$ cat config.mk
export PLATFORM = asap7
export DESIGN_NAME = ps2_kbd_tx_flat
export DESIGN_NICKNAME = d
export VERILOG_FILES = /design/src/rtl/ps2_kbd_tx_if.sv /design/src/rtl/ps2_kbd_tx.sv /design/src/flat_wrapper.sv
export SDC_FILE = /design/constraint.sdc
export NUM_CORES = 1
export LEC_CHECK = 0
export CORE_MARGIN = 0.75
export CORE_UTILIZATION = 41
export CORNER = TC
export DETAILED_ROUTE_END_ITERATION = 8
export DONT_BUFFER_PORTS = 1
export SYNTH_ARGS = -nofsm -noshare
export SYNTH_HDL_FRONTEND = slang
export SYNTH_SLANG_ARGS = --single-unit
$ cat constraint.sdc
# times in ps, capacitances in fF
create_clock -name clk -period 410 [get_ports clk]
set_input_delay 20.5 -clock clk [delete_from_list [all_inputs] [get_ports clk]]
set_output_delay 20.5 -clock clk [all_outputs]
set_load 2 [all_outputs]
$ cat src/rtl/ps2_kbd_tx_if.sv
// Write-side bus of the PS/2 keyboard-end frame transmitter.
// The producer (master) pushes scan-code bytes; the transmitter (slave)
// reports FIFO full and a one-cycle overflow pulse for dropped writes.
interface ps2_kbd_tx_if;
  logic       wr_en;
  logic [7:0] wr_data;
  logic       full;
  logic       overflow;

  modport master (
    output wr_en,
    output wr_data,
    input  full,
    input  overflow
  );

  modport slave (
    input  wr_en,
    input  wr_data,
    output full,
    output overflow
  );
endinterface

$ cat src/rtl/ps2_kbd_tx.sv
// PS/2 device-side (keyboard-end) frame transmitter.
// Queued scan-code bytes are serialised as 11-bit PS/2 frames
// (start, d0..d7, odd parity, stop) on ps2_clk/ps2_data. A host inhibit
// before the stop bit aborts the frame and the same byte is resent later.
module ps2_kbd_tx #(
  parameter int CLK_DIV    = 4,
  parameter int GAP_CYCLES = 8,
  parameter int FIFO_DEPTH = 8
) (
  input  logic         clk,
  input  logic         clrn,
  ps2_kbd_tx_if.slave  bus,
  input  logic         inhibit,
  output logic         busy,
  output logic         ps2_clk,
  output logic         ps2_data
);

  localparam int PTR_W   = $clog2(FIFO_DEPTH);
  localparam int CNT_MAX = (CLK_DIV > GAP_CYCLES) ? CLK_DIV : GAP_CYCLES;
  localparam int CNT_W   = $clog2(CNT_MAX + 1);

  localparam logic [CNT_W-1:0] DIV_LAST  = CNT_W'(CLK_DIV - 1);
  localparam logic [CNT_W-1:0] GAP_LAST  = CNT_W'(GAP_CYCLES - 1);
  localparam logic [CNT_W-1:0] CNT_ZERO  = CNT_W'(0);
  localparam logic [CNT_W-1:0] CNT_ONE   = CNT_W'(1);
  localparam logic [PTR_W:0]   DEPTH_CNT = (PTR_W + 1)'(FIFO_DEPTH);
  localparam logic [PTR_W:0]   COUNT_ONE = (PTR_W + 1)'(1);
  localparam logic [PTR_W:0]   COUNT_ZERO = (PTR_W + 1)'(0);
  localparam logic [PTR_W-1:0] PTR_ONE   = PTR_W'(1);
  localparam logic [PTR_W-1:0] PTR_ZERO  = PTR_W'(0);

  typedef enum logic [1:0] {
    IDLE  = 2'd0,
    SETUP = 2'd1,
    LOW   = 2'd2,
    GAP   = 2'd3
  } state_t;

  // PS/2 uses odd parity: the parity bit makes the count of ones odd.
  function automatic logic odd_parity(input logic [7:0] data);
    odd_parity = ~^data;
  endfunction

  // Frame word, transmitted from bit 0 upward: start, d0..d7, parity, stop.
  function automatic logic [10:0] make_frame(input logic [7:0] data);
    make_frame = {1'b1, odd_parity(data), data, 1'b0};
  endfunction

  // ---------------- write FIFO ----------------
  logic [7:0]       mem_r [FIFO_DEPTH];
  logic [PTR_W-1:0] wr_ptr_r;
  logic [PTR_W-1:0] rd_ptr_r;
  logic [PTR_W:0]   count_r;
  logic [PTR_W:0]   count_nxt_s;
  logic             full_r;
  logic             overflow_r;
  logic             push_s;
  logic             pop_s;
  logic             empty_s;

  // Full is taken from the registered flag, so a write while full is
  // dropped even when the frame engine pops in the same cycle.
  assign push_s  = bus.wr_en & ~full_r;
  assign empty_s = (count_r == COUNT_ZERO);

  // Occupancy after this cycle's push/pop.
  always_comb begin
    count_nxt_s = count_r;
    if (push_s && !pop_s) begin
      count_nxt_s = count_r + COUNT_ONE;
    end else if (pop_s && !push_s) begin
      count_nxt_s = count_r - COUNT_ONE;
    end else begin
      count_nxt_s = count_r;
    end
  end

  // Storage array; contents need no reset because the pointers define validity.
  always_ff @(posedge clk) begin
    if (push_s) begin
      mem_r[wr_ptr_r] <= bus.wr_data;
    end
  end

  // FIFO pointers, occupancy and the registered full/overflow flags.
  always_ff @(posedge clk or posedge clrn) begin
    if (clrn) begin
      wr_ptr_r   <= PTR_ZERO;
      rd_ptr_r   <= PTR_ZERO;
      count_r    <= COUNT_ZERO;
      full_r     <= 1'b0;
      overflow_r <= 1'b0;
    end else begin
      if (push_s) begin
        wr_ptr_r <= wr_ptr_r + PTR_ONE;
      end
      if (pop_s) begin
        rd_ptr_r <= rd_ptr_r + PTR_ONE;
      end
      count_r    <= count_nxt_s;
      full_r     <= (count_nxt_s == DEPTH_CNT);
      overflow_r <= bus.wr_en & full_r;
    end
  end

  assign bus.full     = full_r;
  assign bus.overflow = overflow_r;

  // ---------------- frame FSM ----------------
  state_t           state_r;
  state_t           state_nxt_s;
  logic [CNT_W-1:0] cnt_r;
  logic [CNT_W-1:0] cnt_nxt_s;
  logic [3:0]       bit_idx_r;
  logic [3:0]       bit_idx_nxt_s;
  logic [10:0]      shift_r;
  logic [10:0]      shift_nxt_s;
  logic             abort_s;
  logic             ps2_clk_nxt_s;
  logic             ps2_data_nxt_s;
  logic             busy_r;
  logic             ps2_clk_r;
  logic             ps2_data_r;

  // Inhibit only matters before the stop bit; once bit 10 is on the wire
  // the frame counts as delivered.
  assign abort_s = inhibit & (bit_idx_r <= 4'd9);

  // Next-state, divider and shift-register control.
  always_comb begin
    state_nxt_s   = state_r;
    cnt_nxt_s     = cnt_r;
    bit_idx_nxt_s = bit_idx_r;
    shift_nxt_s   = shift_r;
    pop_s         = 1'b0;
    case (state_r)
      IDLE: begin
        if (!empty_s && !inhibit) begin
          state_nxt_s   = SETUP;
          shift_nxt_s   = make_frame(mem_r[rd_ptr_r]);
          bit_idx_nxt_s = 4'd0;
          cnt_nxt_s     = CNT_ZERO;
        end else begin
          state_nxt_s = IDLE;
          cnt_nxt_s   = CNT_ZERO;
        end
      end
      SETUP: begin
        if (abort_s) begin
          state_nxt_s = GAP;
          cnt_nxt_s   = CNT_ZERO;
        end else if (cnt_r == DIV_LAST) begin
          state_nxt_s = LOW;
          cnt_nxt_s   = CNT_ZERO;
        end else begin
          cnt_nxt_s = cnt_r + CNT_ONE;
        end
      end
      LOW: begin
        if (abort_s) begin
          state_nxt_s = GAP;
          cnt_nxt_s   = CNT_ZERO;
        end else if (cnt_r == DIV_LAST) begin
          cnt_nxt_s = CNT_ZERO;
          if (bit_idx_r == 4'd10) begin
            // Stop bit clocked out: the head byte is now delivered.
            pop_s       = 1'b1;
            state_nxt_s = GAP;
          end else begin
            bit_idx_nxt_s = bit_idx_r + 4'd1;
            shift_nxt_s   = {1'b1, shift_r[10:1]};
            state_nxt_s   = SETUP;
          end
        end else begin
          cnt_nxt_s = cnt_r + CNT_ONE;
        end
      end
      GAP: begin
        if (cnt_r == GAP_LAST) begin
          state_nxt_s = IDLE;
          cnt_nxt_s   = CNT_ZERO;
        end else begin
          cnt_nxt_s = cnt_r + CNT_ONE;
        end
      end
      default: begin
        state_nxt_s = IDLE;
        cnt_nxt_s   = CNT_ZERO;
      end
    endcase
  end

  // Line levels for the coming cycle, decoded from the next state so the
  // pins themselves can be flops.
  always_comb begin
    ps2_clk_nxt_s  = 1'b1;
    ps2_data_nxt_s = 1'b1;
    case (state_nxt_s)
      SETUP: begin
        ps2_clk_nxt_s  = 1'b1;
        ps2_data_nxt_s = shift_nxt_s[0];
      end
      LOW: begin
        ps2_clk_nxt_s  = 1'b0;
        ps2_data_nxt_s = shift_nxt_s[0];
      end
      IDLE, GAP: begin
        ps2_clk_nxt_s  = 1'b1;
        ps2_data_nxt_s = 1'b1;
      end
      default: begin
        ps2_clk_nxt_s  = 1'b1;
        ps2_data_nxt_s = 1'b1;
      end
    endcase
  end

  // FSM state, divider, shift register and registered line/busy outputs.
  always_ff @(posedge clk or posedge clrn) begin
    if (clrn) begin
      state_r    <= IDLE;
      cnt_r      <= CNT_ZERO;
      bit_idx_r  <= 4'd0;
      shift_r    <= 11'h7FF;
      busy_r     <= 1'b0;
      ps2_clk_r  <= 1'b1;
      ps2_data_r <= 1'b1;
    end else begin
      state_r    <= state_nxt_s;
      cnt_r      <= cnt_nxt_s;
      bit_idx_r  <= bit_idx_nxt_s;
      shift_r    <= shift_nxt_s;
      busy_r     <= (state_nxt_s != IDLE);
      ps2_clk_r  <= ps2_clk_nxt_s;
      ps2_data_r <= ps2_data_nxt_s;
    end
  end

  assign busy     = busy_r;
  assign ps2_clk  = ps2_clk_r;
  assign ps2_data = ps2_data_r;

endmodule

$ cat src/flat_wrapper.sv
// flat-port wrapper written by rule: the top's interface ports become plain ports
module ps2_kbd_tx_flat 
#(
  parameter int CLK_DIV    = 4,
  parameter int GAP_CYCLES = 8,
  parameter int FIFO_DEPTH = 8
)
  (clk, clrn, inhibit, busy, ps2_clk, ps2_data, bus_wr_en, bus_wr_data, bus_full, bus_overflow);
  ps2_kbd_tx_if bus_i ();
  input  logic clk;
  input  logic clrn;
  input  logic inhibit;
  output logic busy;
  output logic ps2_clk;
  output logic ps2_data;
  input wire logic [$bits(bus_i.wr_en)-1:0] bus_wr_en;
  input wire logic [$bits(bus_i.wr_data)-1:0] bus_wr_data;
  output wire logic [$bits(bus_i.full)-1:0] bus_full;
  output wire logic [$bits(bus_i.overflow)-1:0] bus_overflow;
  assign bus_i.wr_en = bus_wr_en;
  assign bus_i.wr_data = bus_wr_data;
  assign bus_full = bus_i.full;
  assign bus_overflow = bus_i.overflow;
  ps2_kbd_tx #(.CLK_DIV(CLK_DIV), .GAP_CYCLES(GAP_CYCLES), .FIFO_DEPTH(FIFO_DEPTH)) u_core (.clk(clk), .clrn(clrn), .bus(bus_i), .inhibit(inhibit), .busy(busy), .ps2_clk(ps2_clk), .ps2_data(ps2_data));
endmodule
# Word-level counts from Yosys, hierarchy flattened
# Memories as Yosys holds them, arrays and structs flattened.
# Index checks and enable logic that the tools add are counted.
[word_totals]
reg_bits = 36
latch_bits = 0
ram_bits = 64
romBits = 0
output_inout_bits = 5
wordCells = 89
mem_count = 1
[memory_table]
columns = ["memory", "depth", "width", "rd", "rd_clocked_by_memory_dff", "wr", "line", "text"]
rows = [
  ["u_core.mem_r", 8, 8, 1, 0, 1, "ps2_kbd_tx.sv:51", "logic [7:0] mem_r [FIFO_DEPTH];"],
]
[op_classes]
n_addsub = 6
n_mul = 0
div_mod_pow = 0
order_cmp = 1
eq_ne = 14
shifts = 0
mux = 32
bitwise = 4
n_reduce_logical = 18
[op_table]
columns = ["operator", "count"]
rows = [
  ["11-bit two-way mux", 4],
  ["4-bit two-way mux", 9],
  ["11-bit one-hot mux with 2 select lines", 1],
  ["4-bit by 1-bit adder with 4-bit output (second input constant)", 3],
  ["2-bit two-way mux", 6],
  ["4-bit one-hot mux with 3 select lines", 1],
  ["2-bit == test (second input constant)", 4],
  ["4-bit == test (second input constant)", 2],
  ["2-bit one-hot mux with 4 select lines", 1],
  ["4-bit one-hot mux with 2 select lines", 1],
  ["8-bit XNOR reduction", 1],
  ["1-bit two-way mux", 7],
  ["3-bit by 1-bit adder with 3-bit output (second input constant)", 2],
  ["2-bit OR reduction", 3],
  ["5-bit AND reduction", 1],
  ["2-bit by 1-bit == test with 1-bit output (second input constant)", 2],
  ["4-bit by 2-bit == test with 1-bit output (second input constant)", 1],
  ["4-bit by 3-bit == test with 1-bit output (second input constant)", 1],
  ["4-bit less-or-equal comparator (second input constant)", 1],
  ["1-bit logical NOT", 4],
  ["2-bit logical NOT", 2],
  ["4-bit logical NOT", 1],
  ["2-bit by 1-bit != test with 1-bit output (second input constant)", 2],
  ["2-bit != test (second input constant)", 2],
  ["7 further kinds", 13],
]

# Logic depth before layout (Yosys ltp)
# Gate-level depths: netlist of run 1.
[depth]
depth_word = 9
ltp_mapped = 9

# Worst setup path before layout of run 1
# OpenSTA, ideal clock, no wires.
[synth_timing]
kind = "flip-flop to flip-flop"
startpoint = "register u_core.rd_ptr_r[0]"
endpoint = "register u_core.shift_r[9]"
arrival_time_ps = 306.4
t_required_ps = 391.1
slack_ps = 84.8
stages_incl_launch_ff = 10
n_path_buf = 1
synth_period_minus_slack_ps = 325.2
path_cell_list = "DFFASRHQNx1 BUFx3 AND2x2 AO21x1 OA22x2 OA211x2 XNOR2x1 XNOR2x1 XNOR2x1 AO21x2"
[synth_via]
elab_chain_cells = 4
[synth_lines]
columns = ["element", "line", "text"]
rows = [
  ["from (decl)", "ps2_kbd_tx.sv:53", "logic [PTR_W-1:0] rd_ptr_r;"],
  ["from (signal assigned)", "ps2_kbd_tx.sv:99", "rd_ptr_r <= rd_ptr_r + PTR_ONE;"],
  ["memory read 8 x 8 bit", "--", ""],
  ["8-bit XNOR reduction", "ps2_kbd_tx.sv:42", "odd_parity = ~^data;"],
  ["11-bit two-way mux", "ps2_kbd_tx.sv:139", "if (!empty_s && !inhibit) begin"],
  ["11-bit one-hot mux with 2 select lines", "ps2_kbd_tx.sv:137", "case (state_r)"],
  ["to (signal assigned)", "ps2_kbd_tx.sv:233", "shift_r <= shift_nxt_s;"],
  ["to (decl)", "ps2_kbd_tx.sv:117", "logic [10:0] shift_r;"],
]
# Every way passes these cells. The select of a mux whose other input is x is not followed.
# A chain may end at the register's enable or synchronous reset.

# Worst setup path after layout of run 1
[layout_timing]
startpoint = "register u_core.rd_ptr_r[1]"
endpoint = "register u_core.shift_r[9]"
# Same word-level chain as after synthesis.

==> flow_summary.yaml, run 1 <==
clocking:
  path_clk_slew_ps: 29
  cts.htree.levels: 3
  cts_tree: "done"
  numCtsBuffers: 9
  cts.sinks: 100
  insertion_delay_ps: 66
  clock_path_buffers: 2
  ctsRootBufferMaster: "BUFx4"
  ctsResizeCount: 0
yosys:
  yosysWarnings: 1
  ys_ff_latch: 100
  synth_area_um2: 69.20
  ys.flop_type: "DFFHQNx1"
  syn_area_per_cell_um2: 0.1395
  syn_inst: 496
  yosys.cell_types.count: 33
  async_reset_ff_share_pct: 36.00
  ys_seq_area_share_pct: 46.69
sta:
  period_share_pct: 89.04
  tightest_slew_ps: 171.8
  fin_skew_ps: 4.679
  rsz0062_at_grt: "no"
  drv_slew: 0
  setup_viol: 0
  setup_tns_ps: 0
  min_period_ps: 365.0
  fmax_mhz: 2739
  slew_headroom_pct: 46.32
  hold_viol_final: 0
pwr:
  p_comb_share_pct: 41.8
  p_clk_share_pct: 11.6
  p_leak_uw: 0.05656
  powerDensity_nw_per_um2: 17340
  p_int_uw: 897.9
  vdd_drop_max_uv: 3233
  seqPwrFrac_pct: 46.6
  p_switching_uw: 427.1
  switching_share_pct: 32.23
critical_path:
  cpMostUsedCell: "XNOR2x1"
  crit_slowest_cell: "DFFASRHQNx1"
  critical_path_class: "flop to flop"
  worstPathRequired_ps: 460
  reg2reg_setup_slack_ps: 45
  worstPathCellList: "INVx2, AO21x1, OR3x1, AND4x1, XNOR2x1, XNOR2x1, XNOR2x1, AO21x2"
  arrival_ps: 415
  critical_path.max_stage_delay_ps: 109
  worstSetupStartpointType: "flop"
  path_buf_inv: 1
  cp-end-kind: "flop"
  cp.depth: 8
  reg2regPathDepth: 8
  critPathMaxFanout: 14
  cpLargestDelayFamily: "flip-flops"
die:
  io_pins: 17
  die_w_um: 14.49
  std_cell_rows: 47
  dieArea_um2: 210.0
  initial_core_util_pct: 42.07
  die_y_um: 14.49
  core_um2: 164.5
grt:
  grt_pass1_wl_um: 1960
  m4_usage_pct: 1.458
  grtUsagem2_pct: 17.17
  grt_start_max_net_pins: 28
  overflow: 0
  use_m3_pct: 14.72
  top_usage_layer: "M2"
  grt_util_all_layers_pct: 7.308
  grt_pass1_vias: 4047
finish:
  fin_util_pct: 46.47
  area_growth_pct: 10.45
  layout-drive-gt1-share_pct: 30.86
  layout_common_cells: "AO21x1 (81), DFFHQNx1 (64), NOR2x1 (51)"
  layout_commonest_cell: "AO21x1"
  nets: 574
  fill_cells: 834
  diodes: 0
route:
  wl_per_cell_um: 1.805
  via_count: 4235
  antenna_left: 0
  viasPerCell: 6.407
  dr.pass1.iters: 2
  routed_wl_um: 1193
  drc: 0
  first_iter_violations: 102
placed_design:
  dp_hpwl_um: 794
  portBuffers: 0
  gp_congestion: 0.5331
worst_hold_path:
  worstHoldPathCells: 3
  worstHoldPathType: "input pin to flop"
outcome:
  status: "complete, no violations"
flow_run:
  drv_cap: 0
==> sequential cells by signal, summed over array words and instances (netlist names) <==
signal / flops
u_core.bit_idx_r: 4
u_core.bus.full: 1
u_core.bus.overflow: 1
u_core.busy: 1
u_core.cnt_r: 4
u_core.count_r: 4
u_core.mem_r: 64
u_core.ps2_clk: 1
u_core.ps2_data: 1
u_core.rd_ptr_r: 3
u_core.shift_r: 11
u_core.state_r: 2
u_core.wr_ptr_r: 3
==> layout make-up <==
cell class | count | area, µm² | share of cell area, %
tie cells | 36 | 1.575 | 2.060
inverters | 28 | 1.268 | 1.660
flip-flops and latches | 100 | 32.31 | 42.27
repair buffers | 50 | 3.747 | 4.903
multi-input cells | 337 | 33.21 | 43.46
clock buffers | 11 | 1.239 | 1.622
well taps | 94 | 2.741 | 3.586
clock inverters | 5 | 0.3353 | 0.4388
==> synthesized netlist by cell type (2+ instances only) <==
master,number,area share [%]
XNOR2x1,8,2.0
AND4x1,11,1.6
AND2x2,40,5.1
INVx1,26,1.6
OR2x2,7,0.88
NAND2x1,34,4.3
DFFASRHQNx1,36,20
BUFx2,24,2.5
AND3x1,8,1.0
OR4x1,2,0.29
OR3x1,19,2.4
XOR2x2,2,0.46
OA22x2,14,2.9
OAI21x1,10,1.7
OA21x2,27,4.0
OA211x2,8,1.3
BUFx3,4,0.51
DFFHQNx1,64,27
AO21x1,81,10
NOR2x1,51,6.4
XNOR2x2,8,1.9
==> repair_timing <==
item | CTS | global route
hold buffers | 39 | 4
setup buffers | 0 | 0
hold endpoints to repair | 80 | 8
==> through the flow <==
| stage | setup slack [ps] | instances | hold WS, ps | power, µW | area [µm²] |
|---|---|---|---|---|---|
| final | 44.95 | 661 | 3.850 | 1325 | 76.43 |
| after global routing | 33.58 | 661 | 1.126 | 1376 | 76.43 |
| after CTS | 45.25 | 657 | 0.1262 | 1331 | 76.14 |
| after detailed placement | 50.19 | 602 | 26.58 | 1160 | 71.72 |
| after global placement | 54.70 | 602 | 26.52 | 1154 | 71.72 |
| after floorplan | 84.77 | 531 | 26.31 | 1121 | 70.73 |
==> routing by layer <==
metal,vias up,wire (µm)
M6,0,0
M3,108,606
M7,-,0
M2,2366,518
M5,0,23
M4,19,44
M1,1742,-
==> logic make-up (layout without fill, tap and decap cells) <==
| group | count (synthesis) | in the layout | synth area share, % |
|---|---|---|---|
| and+or+nand+nor | 172 | 172 | 22.02 |
| AOI/OAI and AO/OA | 146 | 146 | 21.45 |
| DFF | 100 | 100 | 46.69 |
| buffers and inverters | 58 | 94 | 5.247 |
| xor gates and xnor gates | 18 | 18 | 4.340 |
| adders and majority gates | 1 | 1 | 0.1896 |
| other | 1 | 36 | 0.06321 |
==> worst paths after layout <==
path / startpoint / endpoint
max in group asynchronous: clrn / u_core.wr_ptr_r[2]$_DFFE_PP0P_
min in group asynchronous: clrn / u_core.ps2_clk$_DFF_PP1_
min reg2reg: u_core.shift_r[1]$_DFFE_PP1P_ / u_core.shift_r[0]$_DFF_PP1_
max reg2reg: u_core.rd_ptr_r[1]$_DFFE_PP0P_ / u_core.shift_r[9]$_DFFE_PP1P_
max: u_core.rd_ptr_r[1]$_DFFE_PP0P_ / u_core.shift_r[9]$_DFFE_PP1P_
min: inhibit / u_core.shift_r[9]$_DFFE_PP1P_
==> tightest hold or removal path: cells and delay by family <==
kind	cells	cell delay [ps]
buffers and inverters	1	18
AO/OA/AOI/OAI	2	49
==> power by group through the flow <==
stage | logic (µW) | registers [µW] | clock network (µW)
3_5_place_dp | 530 | 630 | 0
5_1_grt | 584 | 626 | 166
6_report | 554 | 617 | 154
2_1_floorplan | 512 | 609 | 0
4_1_cts | 556 | 618 | 157
3_3_place_gp | 524 | 630 | 0
Note: power is estimated with default switching activity, not from simulation.
==> run 2, diff against run 1 <==
--- a/config.mk
+++ b/config.mk
@@ -6,10 +6,11 @@
 export NUM_CORES = 1
 export LEC_CHECK = 0
 export CORE_MARGIN = 0.75
-export CORE_UTILIZATION = 41
+export CORE_UTILIZATION = 55
 export CORNER = TC
 export DETAILED_ROUTE_END_ITERATION = 8
 export DONT_BUFFER_PORTS = 1
+export PLACE_DENSITY = 0.73
 export SYNTH_ARGS = -nofsm -noshare
 export SYNTH_HDL_FRONTEND = slang
 export SYNTH_SLANG_ARGS = --single-unit
==> run 2 against run 1 <==
Effect of this change:
- clock power increased by 31%
- highest routed layer unchanged
- sequential power about the same
- worst setup slack improved by 17 ps
- clock-buffer cell count increased by 3
- critical path depth increased by 1
- global-route usage increased by 2.2 points
==> flow_summary.yaml, run 2 (synthesis gave the netlist of run 1 again) <==
die:
  std_cell_rows: 41
  dieArea_um2: 161.7
  die_w_um: 12.72
  initial_core_util_pct: 55.92
  die_y_um: 12.72
  core_um2: 123.7
  io_pins: 17
pwr:
  p_leak_uw: 0.05797
  powerDensity_nw_per_um2: 17900
  vdd_drop_max_uv: 11060
route:
  dr.pass1.iters: 4
  wl_m4_um: 73
  drc: 0
  wl_per_cell_um: 1.842
  first_iter_violations: 135
  route.m3.wl_um: 625
  antenna_left: 0
  via_count: 4364
  viasPerCell: 6.704
  m2Wirelength_um: 472
  routed_wl_um: 1199
grt:
  grt_util_all_layers_pct: 9.485
  grt_start_max_net_pins: 37
  grt_pass1_wl_um: 1961
  overflow: 0
  grt_pass1_vias: 4100
clocking:
  insertion_delay_ps: 66
  ctsRootBufferMaster: "BUFx4"
  numCtsBuffers: 9
  cts.sinks: 100
  ctsResizeCount: 0
  path_clk_slew_ps: 29
  hold_buffers: 42
  cts_setup_buffers: 0
  cts_tree: "done"
  cts.htree.levels: 3
  clock_path_buffers: 2
critical_path:
  worstSetupStartpointType: "flop"
  critical_path.max_stage_delay_ps: 77
  worstPathRequired_ps: 459
  reg2reg_setup_slack_ps: 62
  cpMostUsedCell: "XNOR2x1"
  reg2regPathDepth: 9
  arrival_ps: 396
  crit_path_end: "u_core.shift_r[9]$_DFFE_PP1P_"
  critPathMaxFanout: 16
  timing.rr.end: "u_core.shift_r[9]$_DFFE_PP1P_"
  timing.rr.start: "u_core.rd_ptr_r[0]$_DFFE_PP0P_"
  cp-end-kind: "flop"
  worstPathCellList: "BUFx3, AND2x2, AO21x1, OA22x2, OA211x2, XNOR2x1, XNOR2x1, XNOR2x1, AO21x2"
  cp-startpoint: "u_core.rd_ptr_r[0]$_DFFE_PP0P_"
  crit_slowest_cell: "DFFASRHQNx1"
  critical_path_class: "flop to flop"
finish:
  area_growth_pct: 11.21
  layout-drive-gt1-share_pct: 31.11
  fill_cells: 648
  stdcell_count: 651
  top_regs: "u_core.mem_r x64, u_core.shift_r x11"
  largest_register_ffs: 64
  largest_register: "u_core.mem_r"
  diodes: 0
  layout_commonest_cell: "AO21x1"
  layout_common_cells: "AO21x1 (81), DFFHQNx1 (64), NOR2x1 (51)"
  nets: 576
sta:
  hold_viol_final: 0
  slew_headroom_pct: 44.96
  period_share_pct: 84.80
  fin_skew_ps: 4.909
  setup_viol: 0
  rsz0062_at_grt: "no"
  setup_tns_ps: 0
  min_period_ps: 347.7
  tightest_slew_ps: 176.1
  drv_slew: 0
  fmax_mhz: 2876
outcome:
  status: "complete, no violations"
flow_run:
  drv_cap: 0
placed_design:
  dp_hpwl_um: 787.3
  dp_cells: 590
  portBuffers: 0
  gp_congestion: 0.6049
worst_hold_path:
  worstHoldPathType: "input pin to async pin"
==> run 2: power by group <==
group / internal (µW) / leakage, µW / total, µW / switching (µW)
Combinational: 325 / 0.0339 / 560 / 234
Clock: 106 / 0.00312 / 201 / 94.4
Sequential: 514 / 0.0209 / 617 / 102
==> run 2: how the worst min path moves through the flow <==
stage,startpoint,slack (ps),cells past startpoint,endpoint
6_report,clrn,0.2,4,u_core.wr_ptr_r[0]$_DFFE_PP0P_
4_1_cts,bus_wr_en,0.8,4,u_core.bus.overflow$_DFF_PP0_
3_5_place_dp,bus_wr_en,27,1,u_core.bus.overflow$_DFF_PP0_
3_3_place_gp,bus_wr_en,26,1,u_core.bus.overflow$_DFF_PP0_
5_1_grt,inhibit,1,3,u_core.shift_r[9]$_DFFE_PP1P_
2_1_floorplan,bus_wr_en,26,1,u_core.bus.overflow$_DFF_PP0_
==> run 2: cell type report <==
class,instances,area (µm²),area share (%)
Clock buffer,14,2.187,2.842
Clock inverter,2,0.1166,0.1516
Sequential cell,100,32.31,41.99
Inverter,28,1.268,1.648
Timing Repair Buffer,52,3.893,5.059
Multi-Input combinational cell,337,33.21,43.16
Tie cell,36,1.575,2.046
Tap cell,82,2.391,3.107
==> run 2: through the flow <==
stage / total power, µW / utilization (%) / setup slack, ps / cell area [µm²] / hold WS [ps]
after floorplan: 1121 / - / 84.77 / 70.73 / 26.31
after global placement: 1157 / 57.68 / 72.17 / 71.37 / 26.48
after detailed placement: 1162 / 57.68 / 70.13 / 71.37 / 26.59
after CTS: 1379 / 62.01 / 62.82 / 76.73 / 0.8217
after global routing: 1424 / 62.19 / 49.69 / 76.95 / 1.435
final: 1377 / 62.19 / 62.34 / 76.95 / 0.1568
==> run 2: metal layers <==
layer / global-route usage [%] / vias to the layer above / share of wire, %
M4: 2.086 / 23 / 6.1
M1: - / 1748 / -
M2: 21.26 / 2420 / 39
M6: 0 / 0 / 0
M5: 3.027 / 0 / 2.4
M3: 20.00 / 173 / 52
M7: 0 / - / 0
==> run 2: worst max-delay path: cells and delay by family (launching register included) <==
kind	cells	cell delay, ps
buffers and inverters	1	40
flip-flops	1	76
AO/OA/AOI/OAI	4	112
XOR/XNOR	3	69
AND/OR/NAND/NOR	1	28
==> run 3, diff against run 2 <==
--- a/config.mk
+++ b/config.mk
@@ -5,6 +5,7 @@
 export SDC_FILE = /design/constraint.sdc
 export NUM_CORES = 1
 export LEC_CHECK = 0
+export ABC_AREA = 1
 export CORE_MARGIN = 0.75
 export CORE_UTILIZATION = 55
 export CORNER = TC
==> constraint.sdc (replaced) <==
# times in ps, capacitances in fF
create_clock -name clk -period 360 [get_ports clk]
set_input_delay 18 -clock clk [delete_from_list [all_inputs] [get_ports clk]]
set_output_delay 18 -clock clk [all_outputs]
set_load 2 [all_outputs]
==> run 3 against run 2 <==
Effect of this change:
- combinational power rose by 24%
- final area up 7.5%
- critical path depth did not move
- worst setup slack lost 38 ps
- sequential cell count is the same
- clock skew decreased by 0.21 ps
- clock power shrank 11%
- first-iteration DRC count is 22% lower
- critical endpoint unchanged
- largest cell class unchanged
- largest power group unchanged
- highest routed layer unchanged
==> flow_summary.yaml, run 3 <==
outcome:
  status: "complete, no violations"
critical_path:
  critical_path.max_stage_delay_ps: 77
  path_buf_inv: 1
  critical_path_class: "flop to flop"
  timing.rr.start: "u_core.rd_ptr_r[0]$_DFFE_PP0P_"
  reg2regPathDepth: 9
  worstSetupStartpointType: "flop"
  arrival_ps: 385
  cpLargestDelayFamily: "flip-flops"
  worstPathCellList: "BUFx3, NOR2x1, OAI21x1, AOI21x1, NOR2x1, XOR2x2, XOR2x1, AND2x2, OAI21x1"
  worstPathRequired_ps: 409
  cp-end-kind: "flop"
  reg2reg_setup_slack_ps: 24
  timing.rr.end: "u_core.shift_r[9]$_DFFE_PP1P_"
  critPathMaxFanout: 21
  crit_slowest_cell: "DFFASRHQNx1"
route:
  routed_wl_um: 1252
  antenna_left: 0
  wl_per_cell_um: 1.717
  via_count: 4699
  route.m3.wl_um: 632
  first_iter_violations: 105
  viasPerCell: 6.446
  dr.pass1.iters: 4
  wl_m4_um: 67
  m2Wirelength_um: 527
  drc: 0
placed_design:
  gp_congestion: 0.5442
  placed_area_um2: 78.08
  portBuffers: 0
  dp_hpwl_um: 848.3
die:
  die_w_um: 13.25
  core_um2: 136.0
  std_cell_rows: 43
  io_pins: 17
  die_y_um: 13.25
  initial_core_util_pct: 55.81
  dieArea_um2: 175.5
clocking:
  cts.htree.levels: 3
  cts_tree: "done"
  ctsResizeCount: 0
  clock_path_buffers: 2
  cts.sinks: 100
  path_clk_slew_ps: 30
  insertion_delay_ps: 67
  numCtsBuffers: 9
  ctsRootBufferMaster: "BUFx4"
pwr:
  powerDensity_nw_per_um2: 19190
  p_clk_share_pct: 11.2
  seqPwrFrac_pct: 45.0
  p_int_uw: 1007
  p_comb_share_pct: 43.7
  vdd_drop_max_uv: 6875
  switching_share_pct: 36.54
  p_switching_uw: 579.7
  p_leak_uw: 0.06007
yosys:
  synth.most_common_cell: "NOR2x1"
  synth_top_cells_by_count: "NOR2x1 (132), AO21x1 (80), DFFHQNx1 (64)"
  yosys.cell_types.count: 36
  ys.flop_type: "DFFHQNx1"
  yosys.area.top_type: "DFFHQNx1"
  synth_area_um2: 75.93
  synth_top_area_share_pct: 24.58
  ys_ff_latch: 100
  async_reset_ff_share_pct: 36.00
  syn_area_per_cell_um2: 0.1342
  ys_seq_area_share_pct: 42.55
  syn_inst: 566
  synth_area_leaders: "DFFHQNx1 (25%), DFFASRHQNx1 (18%), NOR2x1 (15%), AO21x1 (9.2%), OAI21x1 (6.3%)"
  yosysWarnings: 1
finish:
  diodes: 0
  largest_register_ffs: 64
  stdcell_area_um2: 82.70
  fill_cells: 710
  layout-drive-gt1-share_pct: 20.06
  area_growth_pct: 8.909
  nets: 650
  layout_common_cells: "NOR2x1 (132), AO21x1 (80), DFFHQNx1 (64)"
  top_regs: "u_core.mem_r x64, u_core.shift_r x11"
  layout_commonest_cell: "NOR2x1"
  largest_register: "u_core.mem_r"
  fin_util_pct: 60.79
sta:
  period_share_pct: 93.22
  slew_headroom_pct: 48.77
  fin_skew_ps: 4.704
  rsz0062_at_grt: "no"
  setup_viol: 0
  setup_tns_ps: 0
  min_period_ps: 335.6
  hold_viol_final: 0
  drv_slew: 0
  fmax_mhz: 2980
  tightest_slew_ps: 163.9
grt:
  overflow: 0
  grt_pass1_vias: 4442
  grt_pass1_wl_um: 2124
  grt_start_max_net_pins: 37
  grt_util_all_layers_pct: 9.331
flow_run:
  drv_cap: 0
worst_hold_path:
  worstHoldPathType: "input pin to async pin"
==> run 3: cell types whose count changed in the layout (fill, tap and decap cells not counted), moves of 8 or more <==
cell,change
OAI21x1,+31
NOR2x1,+81
INVx1,+22
AND2x2,-25
OA211x2,-8
OA21x2,-25
XNOR2x1,-8
XOR2x2,+10
OR3x1,-16
AOI21x1,+17
AND4x1,-11
OA22x2,-10
==> run 3: final cells by class <==
class	instances	area, µm²	area share [%]
clock buffer	12	1.225	1.481
clock inverter	4	0.4082	0.4937
inverter	55	2.581	3.121
multi-input combinational	382	37.91	45.84
sequential	100	32.31	39.07
tap	86	2.508	3.032
tie	36	1.575	1.904
timing repair buffer	54	4.184	5.060
==> run 3: through the flow <==
step / worst slack (ps) / cells / power (µW) / hold WS (ps)
final: 24.42 / 729 / 1587 / 1.239
after global routing: 13.38 / 729 / 1648 / 0.4622
after CTS: 28.96 / 727 / 1590 / 0.8220
after global placement: 35.60 / 672 / 1387 / 25.00
after floorplan: 63.34 / 601 / 1348 / 24.80
after detailed placement: 31.93 / 672 / 1395 / 25.07
==> run 3: timing repair <==
| item | CTS | global route |
|---|---|---|
| setup buffers | 0 | 0 |
| endpoints found under the hold margin | 103 | 2 |
| hold buffers | 39 | 2 |
==> run 3: how the worst max path moves through the flow <==
stage / from / slack, ps / end / cells after the start
after floorplan: u_core.count_r[1]$_DFF_PP0_ / 63 / u_core.ps2_data$_DFF_PP1_ / 9
after global placement: u_core.rd_ptr_r[0]$_DFFE_PP0P_ / 36 / u_core.shift_r[9]$_DFFE_PP1P_ / 9
after detailed placement: u_core.rd_ptr_r[0]$_DFFE_PP0P_ / 32 / u_core.shift_r[9]$_DFFE_PP1P_ / 9
after CTS: u_core.rd_ptr_r[0]$_DFFE_PP0P_ / 29 / u_core.shift_r[9]$_DFFE_PP1P_ / 9
after global routing: u_core.rd_ptr_r[0]$_DFFE_PP0P_ / 13 / u_core.shift_r[9]$_DFFE_PP1P_ / 9
final: u_core.rd_ptr_r[0]$_DFFE_PP0P_ / 24 / u_core.shift_r[9]$_DFFE_PP1P_ / 9
==> run 3: power groups by stage <==
stage	Sequential (µW)	Clock, µW	Combinational [µW]
after global routing	726	189	733
final	714	178	694
after CTS	716	181	694
after floorplan	719	0	630
after global placement	728	0	659
after detailed placement	729	0	665
==> run 3: metal layers <==
layer | vias up | share of wire (%) | global-route usage [%]
M1 | 1911 | - | -
M2 | 2592 | 42 | 22.18
M3 | 174 | 50 | 19.02
M4 | 22 | 5.4 | 1.537
M5 | 0 | 1.9 | 2.798
M6 | 0 | 0 | 0
M7 | - | 0 | 0
==> run 3: cells by family after synthesis <==
group,share of synthesized area (%)
buf+inv,7.469
compound gates,20.66
other cells,0.05760
xor+xnor,3.207
flops,42.55
simple gates,26.06
==> run 3: worst reg2reg max path: cells and delay by family (launching register included) <==
kind | cells | stage delay (ps)
buf+inv | 1 | 51
flops | 1 | 77
xor+xnor | 2 | 59
simple gates | 3 | 86
compound gates | 3 | 45
